**src/rtl/usr_pkg.sv**
```systemverilog
// Shared mode encoding for the universal shift register and its burst controller.
package usr_pkg;

    typedef logic [1:0] mode_t;

    localparam mode_t MODE_HOLD = 2'b00;
    localparam mode_t MODE_SHR  = 2'b01;
    localparam mode_t MODE_SHL  = 2'b10;
    localparam mode_t MODE_LOAD = 2'b11;

    function automatic logic is_shift_mode(input mode_t mode);
        return (mode == MODE_SHR) || (mode == MODE_SHL);
    endfunction

endpackage

```
**src/rtl/usr_burst_ctrl.sv**
```systemverilog
// Burst-shift sequencer: owns the remaining count, latched direction/rotate, busy and done,
// and tells the datapath when and which way to shift on each edge.
module usr_burst_ctrl
    import usr_pkg::*;
#(
    parameter int unsigned CNT_W = 4
) (
    input  logic             clk,
    input  logic             clear,
    input  mode_t            mode,
    input  logic             start,
    input  logic [CNT_W-1:0] count,
    input  logic             rot_in,
    output logic             shift_en_c,
    output logic             shift_left_c,
    output logic             rot_c,
    output logic             busy,
    output logic             done
);

    typedef enum logic {ST_IDLE, ST_BUSY} state_t;

    state_t           state_q, state_d;
    logic [CNT_W-1:0] remaining_q, remaining_d;
    logic             left_q, left_d;
    logic             rot_q, rot_d;
    logic             done_q, done_d;

    always_ff @(posedge clk or negedge clear) begin
        if (!clear) begin
            state_q     <= ST_IDLE;
            remaining_q <= '0;
            left_q      <= 1'b0;
            rot_q       <= 1'b0;
            done_q      <= 1'b0;
        end else begin
            state_q     <= state_d;
            remaining_q <= remaining_d;
            left_q      <= left_d;
            rot_q       <= rot_d;
            done_q      <= done_d;
        end
    end

    // The first shift of a burst happens on the start edge itself, so a 1-shift burst never goes busy.
    always_comb begin
        state_d      = state_q;
        remaining_d  = remaining_q;
        left_d       = left_q;
        rot_d        = rot_q;
        done_d       = 1'b0;
        shift_en_c   = 1'b0;
        shift_left_c = left_q;
        rot_c        = rot_q;
        case (state_q)
            ST_IDLE: begin
                shift_left_c = (mode == MODE_SHL);
                rot_c        = rot_in;
                if (is_shift_mode(mode)) begin
                    if (start) begin
                        left_d = (mode == MODE_SHL);
                        rot_d  = rot_in;
                        if (count == '0) begin
                            done_d = 1'b1;
                        end else begin
                            shift_en_c  = 1'b1;
                            remaining_d = count - CNT_W'(1);
                            if (count == CNT_W'(1)) begin
                                done_d = 1'b1;
                            end else begin
                                state_d = ST_BUSY;
                            end
                        end
                    end else begin
                        shift_en_c = 1'b1;
                    end
                end
            end
            ST_BUSY: begin
                shift_en_c  = 1'b1;
                remaining_d = remaining_q - CNT_W'(1);
                if (remaining_q == CNT_W'(1)) begin
                    state_d = ST_IDLE;
                    done_d  = 1'b1;
                end
            end
            default: state_d = ST_IDLE;
        endcase
    end

    assign busy = (state_q == ST_BUSY);
    assign done = done_q;

endmodule

```
**src/rtl/universal_shift_register_n.sv**
```systemverilog
// WIDTH-bit universal shift register with burst-shift engine and serial chaining outputs.
// Optional rotate mode is enabled by defining USR_ROTATE_EN (adds the rot input).
module universal_shift_register_n
    import usr_pkg::*;
#(
    parameter int unsigned WIDTH = 8,
    parameter int unsigned CNT_W = 4
) (
    input  logic             clk,
    input  logic             clear,
    input  logic             s1,
    input  logic             s0,
    input  logic             msb_in,
    input  logic             lsb_in,
    input  logic [WIDTH-1:0] i_par,
    input  logic             start,
    input  logic [CNT_W-1:0] count,
`ifdef USR_ROTATE_EN
    input  logic             rot,
`endif
    output logic [WIDTH-1:0] a_par,
    output logic             msb_out,
    output logic             lsb_out,
    output logic             busy,
    output logic             done
);

    mode_t            mode;
    logic             rot_sel;
    logic             shift_en_c;
    logic             shift_left_c;
    logic             rot_c;
    logic [WIDTH-1:0] par_d;

    assign mode = mode_t'({s1, s0});

`ifdef USR_ROTATE_EN
    assign rot_sel = rot;
`else
    assign rot_sel = 1'b0;
`endif

    usr_burst_ctrl #(
        .CNT_W (CNT_W)
    ) u_ctrl (
        .clk          (clk),
        .clear        (clear),
        .mode         (mode),
        .start        (start),
        .count        (count),
        .rot_in       (rot_sel),
        .shift_en_c   (shift_en_c),
        .shift_left_c (shift_left_c),
        .rot_c        (rot_c),
        .busy         (busy),
        .done         (done)
    );

    // Rotation feeds the outgoing bit back in at the opposite end instead of the serial input.
    always_comb begin
        par_d = a_par;
        if (shift_en_c) begin
            if (shift_left_c) begin
                par_d = {a_par[WIDTH-2:0], (rot_c ? a_par[WIDTH-1] : lsb_in)};
            end else begin
                par_d = {(rot_c ? a_par[0] : msb_in), a_par[WIDTH-1:1]};
            end
        end else if (!busy && (mode == MODE_LOAD)) begin
            par_d = i_par;
        end
    end

    always_ff @(posedge clk or negedge clear) begin
        if (!clear) begin
            a_par <= '0;
        end else begin
            a_par <= par_d;
        end
    end

    assign msb_out = a_par[WIDTH-1];
    assign lsb_out = a_par[0];

endmodule

```
**config.mk**
```make
export PLATFORM = ihp-sg13g2
export DESIGN_NAME = universal_shift_register_n
export DESIGN_NICKNAME = d
export VERILOG_FILES = /design/src/rtl/usr_pkg.sv /design/src/rtl/usr_burst_ctrl.sv /design/src/rtl/universal_shift_register_n.sv
export SDC_FILE = /design/constraint.sdc
export NUM_CORES = 1
export LEC_CHECK = 0
export ABC_AREA = 1
export BUFFER_PORTS_ARGS = -buffer_cell sg13g2_buf_4
export CORE_UTILIZATION = 42
export CTS_CLUSTER_SIZE = 8
export DETAILED_ROUTE_END_ITERATION = 16
export PLACE_DENSITY_LB_ADDON = 0.2
export SYNTH_ARGS = -nofsm -noshare
export SYNTH_HDL_FRONTEND = slang
export SYNTH_SLANG_ARGS = --single-unit
```
**constraint.sdc**
```tcl
create_clock -name clk -period 1.15 [get_ports clk]
set_clock_uncertainty 0.05 [all_clocks]
set_input_delay 0.23 -clock clk [delete_from_list [all_inputs] [get_ports clk]]
set_output_delay 0.23 -clock clk [all_outputs]
set_load 0.01 [all_outputs]
```
; ---- Word-level counts from Yosys, hierarchy flattened
; Index checks and enable logic that the tools add are counted.
[totals]
wordCells = 47
mem_bits_rw = 0
n_memories = 0
register_bits = 15
inputBits = 19
rom_bits = 0
output_inout_bits = 12
latchBits = 0
[classes]
shift = 0
mux = 24
eq_ne = 8
n_lt_le_gt_ge = 0
n_mul = 0
reduce_logical = 7
div_mod_pow = 0
bitwise = 1
n_addsub = 2
[ops]
columns = cell, count
row1 = $mux W8, 3
row2 = $mux W1, 14
row3 = $mux W4, 3
row4 = $eq A4 B1 Y1 const B, 2
row5 = $pmux W4 S2, 1
row6 = $sub A4 B1 Y4 const B, 2
row7 = $pmux W1 S2, 3
row8 = $reduce_and A3 Y1, 2
row9 = $eq A2 B2 Y1 const B, 2
row10 = $logic_not A4 Y1, 1
row11 = $ne A2 B2 Y1 const B, 2
row12 = $eq A2 B1 Y1 const B, 1
row13 = $ne A2 B1 Y1 const B, 1
row14 = $reduce_bool A2 Y1, 1
row15 = $logic_and A1 B1 Y1, 1
row16 = $logic_not A1 Y1, 1
row17 = $logic_or A1 B1 Y1, 1
row18 = $not A1 Y1, 1

; ---- Depth between registers and ports, before layout
; Gate-level depths: netlist of the first run.
[logic_depth]
depth_word = 6
mapped_depth = 9
depth_no_buf = 9

; ---- Cells and area by module
; From an unflattened synthesis of the first run, not the netlist that was laid out.
[hier_totals]
hier_cells = 172
hier_area_um2 = 2068.4
[by_module_without_submodules]
columns = mod, cells_per_inst, n_inst, area_per_inst_um2, seq_area_each_um2
row1 = universal_shift_register_n, 98, 1, 1121.3, 391.9
row2 = usr_burst_ctrl, 74, 1, 947.1, 391.9

; ---- Worst setup path after synthesis of the first run
; Ideal clock, no wire load.
[synth_timing]
kind = input -> register
start = in count[0]
end = reg a_par[7]
arrival_ns = 0.738
setup_time_ns = 0.119
path_stages = 7
n_path_buf = 1
path_slack_ns = 0.242
required_ns = 0.981
cell_sequence = nor2_2 -> nand3_1 -> nand2_1 -> nand2_2 -> buf_8 -> nor3_2 -> nor2_2
[synth_between]
elab_chain_len = 6
elab_cells_between_ends = 7
cone_classes = mux: 5 / reduce/logical: 2
[synth_lines]
columns = item, line_no
row1 = start: declaration, universal_shift_register_n.sv:17  ; input logic [CNT_W-1:0] count,
row2 = $logic_not A4 Y1 (*), usr_burst_ctrl.sv:63  ; if (count == '0) begin
row3 = $mux W1 (*), usr_burst_ctrl.sv:63
row4 = $mux W1 (*), usr_burst_ctrl.sv:60  ; if (start) begin
row5 = $mux W1 (*), usr_burst_ctrl.sv:59  ; if (is_shift_mode(mode)) begin
row6 = $pmux W1 S2 (*), usr_burst_ctrl.sv:55  ; case (state_q)
row7 = $mux W8 or $reduce_bool A2 Y1 (tied branches), n/a
row8 = end signal: assignment, universal_shift_register_n.sv:77  ; a_par <= par_d;
row9 = end: declaration, universal_shift_register_n.sv:21  ; output logic [WIDTH-1:0] a_par,
; Every way passes the cells marked *; elsewhere a longest branch is shown, timed or not.
; A chain may end at the register's enable or synchronous reset.

; ---- Final worst setup path of the first run
[layout_timing]
start = reg u_ctrl.state_q (netlist: u_ctrl.busy)
end = reg a_par[0]
[layout_between]
elab_chain_len = 3
elab_cells_between_ends = 8
cone_classes = mux: 4 / bitwise: 1 / reduce/logical: 3
[layout_lines]
columns = item, line_no
row1 = start: declaration, usr_burst_ctrl.sv:23  ; state_t state_q, state_d;
row2 = start signal: assignment, usr_burst_ctrl.sv:37  ; state_q <= state_d;
row3 = $not A1 Y1 (tied with other cells), n/a
row4 = $pmux W1 S2 (tied with other cells), usr_burst_ctrl.sv:55
row5 = $mux W8 or $reduce_bool A2 Y1 (tied branches), n/a
; Several ways; a longest one is shown, not always the timed one.

==> results of run 1 <==
[metrics by stage]
step | hold slack [ns] | instances | worst slack (ns) | utilization | power, uW
finish | 0.2056 | 186 | 0.1648 | 0.5563 | 2630
global route | 0.1836 | 186 | 0.07594 | 0.5563 | 2833
CTS | 0.1988 | 186 | 0.1715 | 0.5563 | 2654
detailed placement | 0.2353 | 180 | 0.06595 | 0.5445 | 2432
global placement | 0.2263 | 180 | 0.08866 | 0.5445 | 2418
floorplan | 0.2155 | 147 | 0.2424 | - | 2015
[state kept, by name, indices dropped and copies added, names as in the netlist]
register	count
u_ctrl.left_q	1
a_par	8
u_ctrl.busy	1
u_ctrl.remaining_q	4
u_ctrl.done	1
[layout by cell type (no fill, tap or decap), drive strengths merged]
cell type / Yosys / layout
nand2: 50 / 50
buf: 5 / 43
inv: 16 / 17
dfrbpq: 15 / 15
o21ai: 13 / 13
a21oi: 10 / 10
nor2: 10 / 10
nand3: 8 / 8
nand4: 4 / 4
nor2b: 4 / 4
nor3: 4 / 4
xor2: 3 / 3
xnor2: 2 / 2
nand2b: 2 / 2
and2: 1 / 1
[layout make-up]
cell class	instances	area (um2)
Fill cell	258	1916
Multi-Input combinational cell	111	1025
Sequential cell	15	734.8
Timing Repair Buffer	38	497.1
Inverter	16	94.35
Clock buffer	5	45.36
Clock inverter	1	5.443
[cells by family (layout without fill, tap and decap cells)]
logic type | Yosys count | in the layout | synth area share
AND/OR/NAND/NOR | 83 | 83 | 0.3751
AO/OA/AOI/OAI | 23 | 23 | 0.1197
buffers and inverters | 21 | 60 | 0.08577
flip-flops | 15 | 15 | 0.3817
XOR/XNOR | 5 | 5 | 0.03770
[power groups by stage]
stage / Sequential, uW / Combinational [uW] / Clock (uW)
final: 1220 / 1200 / 209
after global routing: 1250 / 1340 / 241
after CTS: 1220 / 1210 / 218
after detailed placement: 1230 / 1200 / 0
after global placement: 1220 / 1200 / 0
after floorplan: 1220 / 795 / 0
[metal layers]
metal   global-route usage  wire, um
Metal5                   0         0
Metal4                   0        61
Metal3             0.08868      1800
Metal2              0.1355      1949
[worst max-delay path by stage]
stage	endpoint	cells past startpoint	slack [ns]	startpoint
finish	a_par[0]	7	0.16	u_ctrl.busy
global route	a_par[0]	7	0.08	u_ctrl.busy
CTS	a_par[0]	7	0.17	u_ctrl.busy
detailed placement	a_par[7]	8	0.07	count[0]
global placement	a_par[2]	8	0.09	count[0]
floorplan	a_par[7]	7	0.24	count[0]
[critical path, delay by kind of cell, from the launching register on]
kind / cells / cell delay [ns]
DFF: 1 / 0.24
AOI/OAI and AO/OA: 1 / 0.06
buffers and inverters: 1 / 0.12
and+or+nand+nor: 5 / 0.42
==> run_results.csv, run 1 <==
group,metric,value,unit
hold_path,min-delay-path-class,"in -> async",
critical_path,crit_chain,"nand2b_2 -> nand2_2 -> buf_1 -> nand2_1 -> nand2_1 -> a21oi_2 -> nand2_1",
synth,netlist_area,0.001925,mm2
synth,synth_area_leaders,"dfrbpq_1, nand2_1, o21ai_1, nand2_2, inv_1",
synth,yosysSeqAreaShare,0.3817,
floorplanning,start_util,0.4458,
critical_path,required,1.17,ns
synth,synth_common_cells,"nand2_1, dfrbpq_1, inv_1, o21ai_1",
timing,tns,0,ns
timing,drv_fanout,0,
status,outcome,"completed",
power_and_ir_drop,combPwrFrac,0.457,
detailed_routing,dr_total_vias,1026,
place,portBuffers,30,
clocking,cts_buffer_depth,2,
floorplanning,row_count,17,
synth,synth_top_area_share,0.3817,
timing,max_slew_margin,0.9269,
detailed_routing,drtIter0Drc,52,
synth,yosysMostFrequentCell,"nand2_1",
critical_path,cp-start-kind,"flip-flop",
clocking,cts_made_buffers,5,
clocking,cts_resized,0,
critical_path,r2r_end,"a_par[0]",
global_routing,antenna_found_initial,0,
clocking,clock-root-buffer,"buf_2",
global_routing,grt_pass1_wl,6134,um
critical_path,arrival,1.01,ns
flow_run,max_cap_violations,0,
place,gp_congestion,0.4889,
global_routing,grt_use_total,0.05451,
power_and_ir_drop,internal_power,1727,uW
final_layout,antenna_cells,0,
floorplanning,die_h,102.7,um
floorplanning,dieWidth,102.7,um
global_routing,grt_overflow_total,0,
critical_path,path_class,"reg -> reg",
synth,yosysWarningCount,1,
timing,drv_slew,0,
synth,synth_area_leader_cell,"dfrbpq_1",
timing,rsz0062_at_grt,"false",
critical_path,rr_worst_depth,7,
synth,synth-main-ff-cell,"dfrbpq_1",
detailed_routing,avgRoutedWirePerCell,20.49,um
clocking,clk_latency,0.19,ns
power_and_ir_drop,power_frac_clock,0.079,
global_routing,grt_max_degree,9,
power_and_ir_drop,leakagePower,0.1336,uW
synth,synth_area_per_cell,13.10,um2
global_routing,grt_pass1_vias,1055,
final_layout,nets,206,
timing,tightest_slew,0.1832,ns
critical_path,cpPeakStageDelay,0.24,ns
detailed_routing,ant_nets,0,
clocking,cts_setup_buffers,0,
timing,max_freq,1015,MHz
synth,synth.ff_latch_count,15,
power_and_ir_drop,powerDensity,1095,mW/mm2
detailed_routing,first_pass_iters,4,
detailed_routing,drc,0,
floorplanning,ioPinCount,31,
critical_path,slowest_stage,"dfrbpq_1",
clocking,cts_tree,"built",
critical_path,reg2reg_from,"u_ctrl.busy",
synth,ys_types,25,
clocking,ctsHoldBuffers,0,
floorplanning,die-area,0.01055,mm2
synth,synth.net_count,166,
critical_path,path_max_fanout,8,
final_layout,areaGrowthSynthToFinish,24.79,%
place,place_area,0.002351,mm2
critical_path,r2r_slack,0.16,ns
power_and_ir_drop,swShare,0.3434,
final_layout,postLayoutCellArea,0.002402,mm2
floorplanning,coreArea,0.004318,mm2
place,dpl.hpwl,3059,um
floorplanning,taps,0,
timing,min_period,0.9852,ns
final_layout,drive_gt1_frac,0.3226,
critical_path,cp_common_cell,"nand2_1",
synth,synthCells,147,
power_and_ir_drop,p_sw,903.3,uW
power_and_ir_drop,power_frac_seq,0.464,
timing,min_period_over_period,0.8567,
critical_path,end_kind,"flip-flop",
detailed_routing,vias_per_cell,5.516,
clocking,htreeDepth,2,
clocking,clkTransAtPathRegs,0.06,ns
power_and_ir_drop,irDropWorstVdd,0.02550,V
clocking,clock_sinks,15,
detailed_routing,wirelength,3811,um
timing,hold_viol_final,0,
timing,setup_violations,0,
No activity file was read; power rests on OpenSTA's default activity.
==> run 2, diff against run 1 <==
--- a/config.mk
+++ b/config.mk
@@ -11,6 +11,7 @@
 export CTS_CLUSTER_SIZE = 8
 export DETAILED_ROUTE_END_ITERATION = 16
 export PLACE_DENSITY_LB_ADDON = 0.2
+export RECOVER_POWER = 50
 export SYNTH_ARGS = -nofsm -noshare
 export SYNTH_HDL_FRONTEND = slang
 export SYNTH_SLANG_ARGS = --single-unit
==> run 2 against run 1 <==
Compared with the run above:
- die area stayed put
- via count increased by 0.39%
- highest routed layer unchanged
- critical path type unchanged
- cell count stayed put
- first-iteration DRC count is 13% higher
- non-clock buffer count is the same
- critical endpoint unchanged
- wire length up 0.55%
- register-to-register slack barely moved
- power fell by 0.82%
- sequential power about the same
==> run_results.csv, run 2 (synthesis results as in run 1) <==
group,metric,value,unit
global_routing,grt_pass1_vias,1055,
clocking,cts_buffer_depth,2,
global_routing,grt_max_degree,9,
clocking,clock_sinks,15,
floorplanning,dieWidth,102.7,um
global_routing,grt_use_total,0.05451,
critical_path,rr_worst_depth,7,
flow_run,max_cap_violations,0,
timing,tightest_slew,0.2280,ns
detailed_routing,ant_nets,0,
timing,hold_viol_final,0,
global_routing,grt_overflow_total,0,
timing,min_period,0.9900,ns
hold_path,min-delay-path-class,"in -> reg",
final_layout,areaGrowthSynthToFinish,24.32,%
final_layout,nets,206,
power_and_ir_drop,powerDensity,1090,mW/mm2
final_layout,top_regs,"a_par: 8 flops, u_ctrl.remaining_q: 4 flops",
global_routing,antenna_found_initial,0,
critical_path,critPathTopFamily,"simple AND/OR/NAND/NOR gates",
final_layout,postLayoutCellArea,0.002393,mm2
clocking,cts_made_buffers,5,
detailed_routing,first_pass_iters,4,
detailed_routing,wl_metal4,61,um
timing,setup_violations,0,
detailed_routing,avgRoutedWirePerCell,20.60,um
clocking,cts_tree,"built",
place,place_area,0.002351,mm2
timing,tns,0,ns
place,gp_congestion,0.4889,
detailed_routing,dr_total_vias,1030,
critical_path,end_kind,"flip-flop",
place,dpl.hpwl,3059,um
timing,max_freq,1010,MHz
critical_path,cp-start-kind,"flip-flop",
timing,rsz0062_at_grt,"false",
timing,min_period_over_period,0.8609,
critical_path,cp_num_buf_inv,1,
clocking,cts_setup_buffers,0,
floorplanning,row_count,17,
detailed_routing,wl_metal2,1985,um
floorplanning,coreArea,0.004318,mm2
final_layout,antenna_cells,0,
final_layout,drive_gt1_frac,0.2849,
final_layout,top_register,"a_par",
status,outcome,"completed",
final_layout,largest_reg_flops,8,
floorplanning,start_util,0.4458,
global_routing,grt_pass1_wl,6134,um
final_layout,seqCellArea,734.8,um2
timing,max_slew_margin,0.9091,
floorplanning,taps,0,
critical_path,path_max_fanout,8,
floorplanning,die_h,102.7,um
critical_path,required,1.17,ns
final_layout,layout_commonest_cell,"nand2_1",
critical_path,cp_common_cell,"nand2_1",
power_and_ir_drop,leakagePower,0.1329,uW
clocking,clk_latency,0.19,ns
floorplanning,die-area,0.01055,mm2
critical_path,cpPeakStageDelay,0.24,ns
clocking,clock-root-buffer,"buf_2",
critical_path,path_class,"reg -> reg",
detailed_routing,wirelength,3832,um
final_layout,final_cell_mix,"nand2_1, buf_4, inv_1, dfrbpq_1, o21ai_1",
detailed_routing,drc,0,
place,portBuffers,30,
clocking,ctsHoldBuffers,0,
critical_path,slowest_stage,"dfrbpq_1",
detailed_routing,vias_per_cell,5.538,
detailed_routing,wl_metal3,1785,um
timing,drv_slew,0,
critical_path,crit_chain,"nand2b_2 -> nand2_2 -> buf_1 -> nand2_1 -> nand2_1 -> a21oi_2 -> nand2_1",
floorplanning,ioPinCount,31,
timing,drv_fanout,0,
final_layout,multi_input_comb_area,0.001025,mm2
clocking,clkTransAtPathRegs,0.05,ns
clocking,cts_resized,0,
critical_path,cp.depth,7,
power_and_ir_drop,irDropWorstVdd,0.02532,V
detailed_routing,drtIter0Drc,59,
final_layout,fillCellCount,259,
clocking,htreeDepth,2,
hold_path,hold_depth,3,
critical_path,arrival,1.01,ns
## run 2: changes by cell type in the layout (fill, tap and decap cells not counted)
cell and delta:
buf_4 -6, buf_2 -1, dlygate4sd2_1 +5, buf_1 +2
## run 2: report_power, final
part           internal [uW]  switching [uW]
clock network           88.4             119
registers               1070             141
logic                    550             638
## run 2: worst register-to-register path, stage by stage (launching register included)
cell      delay, ns
dfrbpq_1       0.24
nand2b_2       0.15
nand2_2        0.13
buf_1          0.12
nand2_1        0.06
nand2_1        0.05
a21oi_2        0.06
nand2_1        0.03
## run 2: path summary, 6_finish.rpt
path | startpoint | endpoint | slack, ns
min in group asynchronous | clear | a_par[5] | 0.35
max in group asynchronous | clear | u_ctrl.remaining_q[1] | 0.41
hold / removal | s1 | u_ctrl.left_q | 0.21
setup / recovery | u_ctrl.busy | a_par[0] | 0.16
hold reg to reg | u_ctrl.left_q | u_ctrl.left_q | 0.25
setup reg to reg | u_ctrl.busy | a_par[0] | 0.16
## run 2: per-stage QoR
step	hold slack, ns	utilization	total power [uW]	std cells	worst slack, ns
finish	0.2072	0.5542	2609	186	0.1600
floorplan	0.2155	-	2015	147	0.2424
detailed placement	0.2353	0.5445	2432	180	0.06595
CTS	0.1988	0.5563	2654	186	0.1715
global route	0.2027	0.5542	2815	186	0.07604
global placement	0.2263	0.5445	2418	180	0.08866
## run 2: area by class of cell
cell class / instances / share of cell area
multi-input cells: 111 / 0.4284
flip-flops and latches: 15 / 0.3071
repair buffers: 38 / 0.2039
inverters: 16 / 0.03942
clock buffers: 5 / 0.01895
clock inverters: 1 / 0.002274
## run 2: routing by layer
layer | up-vias | global-route usage | part of all wire
Metal1 | 557 | - | -
Metal2 | 453 | 0.1355 | 0.52
Metal3 | 20 | 0.08868 | 0.47
Metal4 | 0 | 0 | 0.016
Metal5 | - | 0 | 0
==> run 3, diff against run 2 <==
--- a/config.mk
+++ b/config.mk
@@ -14,4 +14,5 @@
 export RECOVER_POWER = 50
 export SYNTH_ARGS = -nofsm -noshare
 export SYNTH_HDL_FRONTEND = slang
+export SYNTH_HIERARCHICAL = 1
 export SYNTH_SLANG_ARGS = --single-unit
==> run 3 against run 2 <==
Compared with the run above:
- synthesized cell count rose by 17%
- highest routed layer unchanged
- critical path type unchanged
- cell count rose by 19%
- wire length rose by 9.0%
- register-to-register slack got worse by 0.06 ns
- global-route usage rose by 0.49 points
- area after synthesis rose by 7.4%
- die area rose by 4.9%
==> run_results.csv, run 3 <==
group,metric,value,unit
flow_run,max_cap_violations,0,
synth,synth-main-ff-cell,"dfrbpq_1",
synth,yosysMostFrequentCell,"nand2_1",
clocking,htreeDepth,2,
timing,setup_violations,0,
floorplanning,ioPinCount,31,
place,gp_congestion,0.4901,
floorplanning,row_count,18,
clocking,cts_resized,0,
final_layout,final_cells,221,
synth,synth.net_count,191,
place,pre_cts_slack,-0.05291,ns
detailed_routing,drc,0,
clocking,cts_buffer_depth,2,
synth,yosysWarningCount,4,
final_layout,antenna_cells,0,
global_routing,grt_use_total,0.05939,
synth,synth_area_leader_cell,"dfrbpq_1",
synth,synth_area_per_cell,12.03,um2
critical_path,path_class,"reg -> reg",
critical_path,required,1.17,ns
timing,min_period,1.049,ns
clocking,clkTransAtPathRegs,0.04,ns
timing,drv_fanout,0,
timing,drv_slew,0,
hold_path,min-delay-path-class,"in -> async",
synth,synth_top_area_share,0.3789,
synth,synth_common_cells,"nand2_1, inv_1, dfrbpq_1, nand3_1, o21ai_1",
final_layout,largest_reg_flops,8,
final_layout,areaGrowthSynthToFinish,27.11,%
critical_path,end_kind,"flip-flop",
detailed_routing,wirelength,4178,um
synth,ys_types,22,
global_routing,grt_pass1_wl,7012,um
detailed_routing,ant_nets,0,
final_layout,drive_gt1_frac,0.1991,
timing,tightest_slew,0.2418,ns
power_and_ir_drop,irDropWorstVdd,0.01320,V
power_and_ir_drop,leakagePower,0.1455,uW
final_layout,layout_commonest_cell,"nand2_1",
detailed_routing,wl_metal2,2369,um
detailed_routing,avgRoutedWirePerCell,18.90,um
synth,synth.ff_latch_count,16,
timing,min_period_over_period,0.9121,
timing,max_slew_margin,0.9036,
detailed_routing,wl_metal4,123,um
timing,max_freq,953.4,MHz
synth,netlist_area,0.002068,mm2
timing,tns,0,ns
floorplanning,die-area,0.01106,mm2
clocking,clock_sinks,16,
timing,hold_viol_final,0,
floorplanning,taps,0,
power_and_ir_drop,powerDensity,1079,mW/mm2
critical_path,arrival,1.06,ns
final_layout,nets,242,
global_routing,antenna_found_initial,0,
detailed_routing,dr_total_vias,1185,
status,outcome,"completed",
global_routing,grt_pass1_vias,1231,
clocking,clk_latency,0.19,ns
detailed_routing,vias_per_cell,5.362,
timing,fin_ws,0.1011,ns
floorplanning,start_util,0.4368,
detailed_routing,first_pass_iters,4,
clocking,cts_made_buffers,5,
critical_path,cp-start-kind,"flip-flop",
detailed_routing,drtIter0Drc,83,
place,dp_cells,216,
clocking,clock-root-buffer,"buf_4",
final_layout,top_register,"a_par",
global_routing,grt_overflow_total,0,
synth,synthCells,172,
place,dpl.hpwl,3458,um
synth,yosysSeqAreaShare,0.3789,
detailed_routing,wl_metal3,1685,um
clocking,cts_tree,"built",
clocking,cts_setup_buffers,0,
floorplanning,die_h,105.2,um
clocking,ctsHoldBuffers,0,
floorplanning,dieWidth,105.2,um
final_layout,fillCellCount,283,
floorplanning,coreArea,0.004736,mm2
final_layout,top_regs,"a_par: 8 flops, u_ctrl/remaining_q: 4 flops",
synth,synth_area_leaders,"dfrbpq_1, nand2_1, nand3_1, inv_1, o21ai_1",
final_layout,final_cell_mix,"nand2_1, buf_4, inv_1",
place,portBuffers,30,
global_routing,grt_max_degree,9,
critical_path,path_max_fanout,8,
-- run 3: cell families (layout without fill, tap and decap cells) --
kind of cell	after synthesis	after routing	share of synthesized area
flip-flops	16	16	0.3789
other	1	1	0.003509
AO/OA/AOI/OAI	17	17	0.07456
buffers and inverters	31	80	0.1211
AND/OR/NAND/NOR	103	103	0.3939
XOR/XNOR	4	4	0.02807
-- run 3: final cells by class --
cell class                      instances  area (um2)  area share
Timing Repair Buffer                   50       578.8      0.2202
Multi-Input combinational cell        124        1027      0.3906
Tie cell                                1       7.258    0.002761
Sequential cell                        16       783.8      0.2981
Inverter                               25       159.7     0.06073
Clock buffer                            5       72.58     0.02761
-- run 3: worst max-delay path, stage by stage (launching register included) --
cell	delay, ns
dfrbpq_1	0.22
inv_4	0.06
nand3_1	0.08
o21ai_1	0.08
buf_1	0.13
inv_4	0.05
nand2_1	0.04
nand3_1	0.09
nand2_1	0.05
nand2_1	0.05
nand2_1	0.04
-- run 3: path summary, 6_finish.rpt --
| kind | slack, ns | from | depth (start not counted) | to |
|---|---|---|---|---|
| worst max-delay path | 0.10 | u_ctrl/busy | 10 | a_par[5] |
| worst min register to register | 0.25 | u_ctrl/remaining_q[3] | 2 | u_ctrl/remaining_q[3] |
| worst min-delay path | 0.19 | clear | 1 | u_ctrl/rot_q |
| min in group clk | 0.24 | i_par[1] | 5 | a_par[1] |
| worst max register to register | 0.10 | u_ctrl/busy | 10 | a_par[5] |
| max in group asynchronous | 0.55 | clear | 2 | a_par[5] |
-- run 3: per-stage QoR --
stage / hold slack, ns / cell area, um2 / power (uW) / utilization
floorplan: 0.2259 / 2068 / 2123 / -
global placement: 0.2372 / 2566 / 2521 / 0.5418
detailed placement: 0.2425 / 2566 / 2574 / 0.5418
CTS: 0.1612 / 2638 / 2878 / 0.5571
global route: 0.1882 / 2629 / 3086 / 0.5552
finish: 0.1869 / 2629 / 2837 / 0.5552
-- run 3: metal layers --
layer   up-vias  track usage  share of wire
Metal1      636            -              -
Metal2      521       0.1640           0.57
Metal3       28      0.08414           0.40
Metal4        0            0          0.029
Metal5        -            0              0
-- run 3: where the power goes --
part	switching (uW)	internal, uW
Clock	134	159
Combinational	699	566
Sequential	134	1140
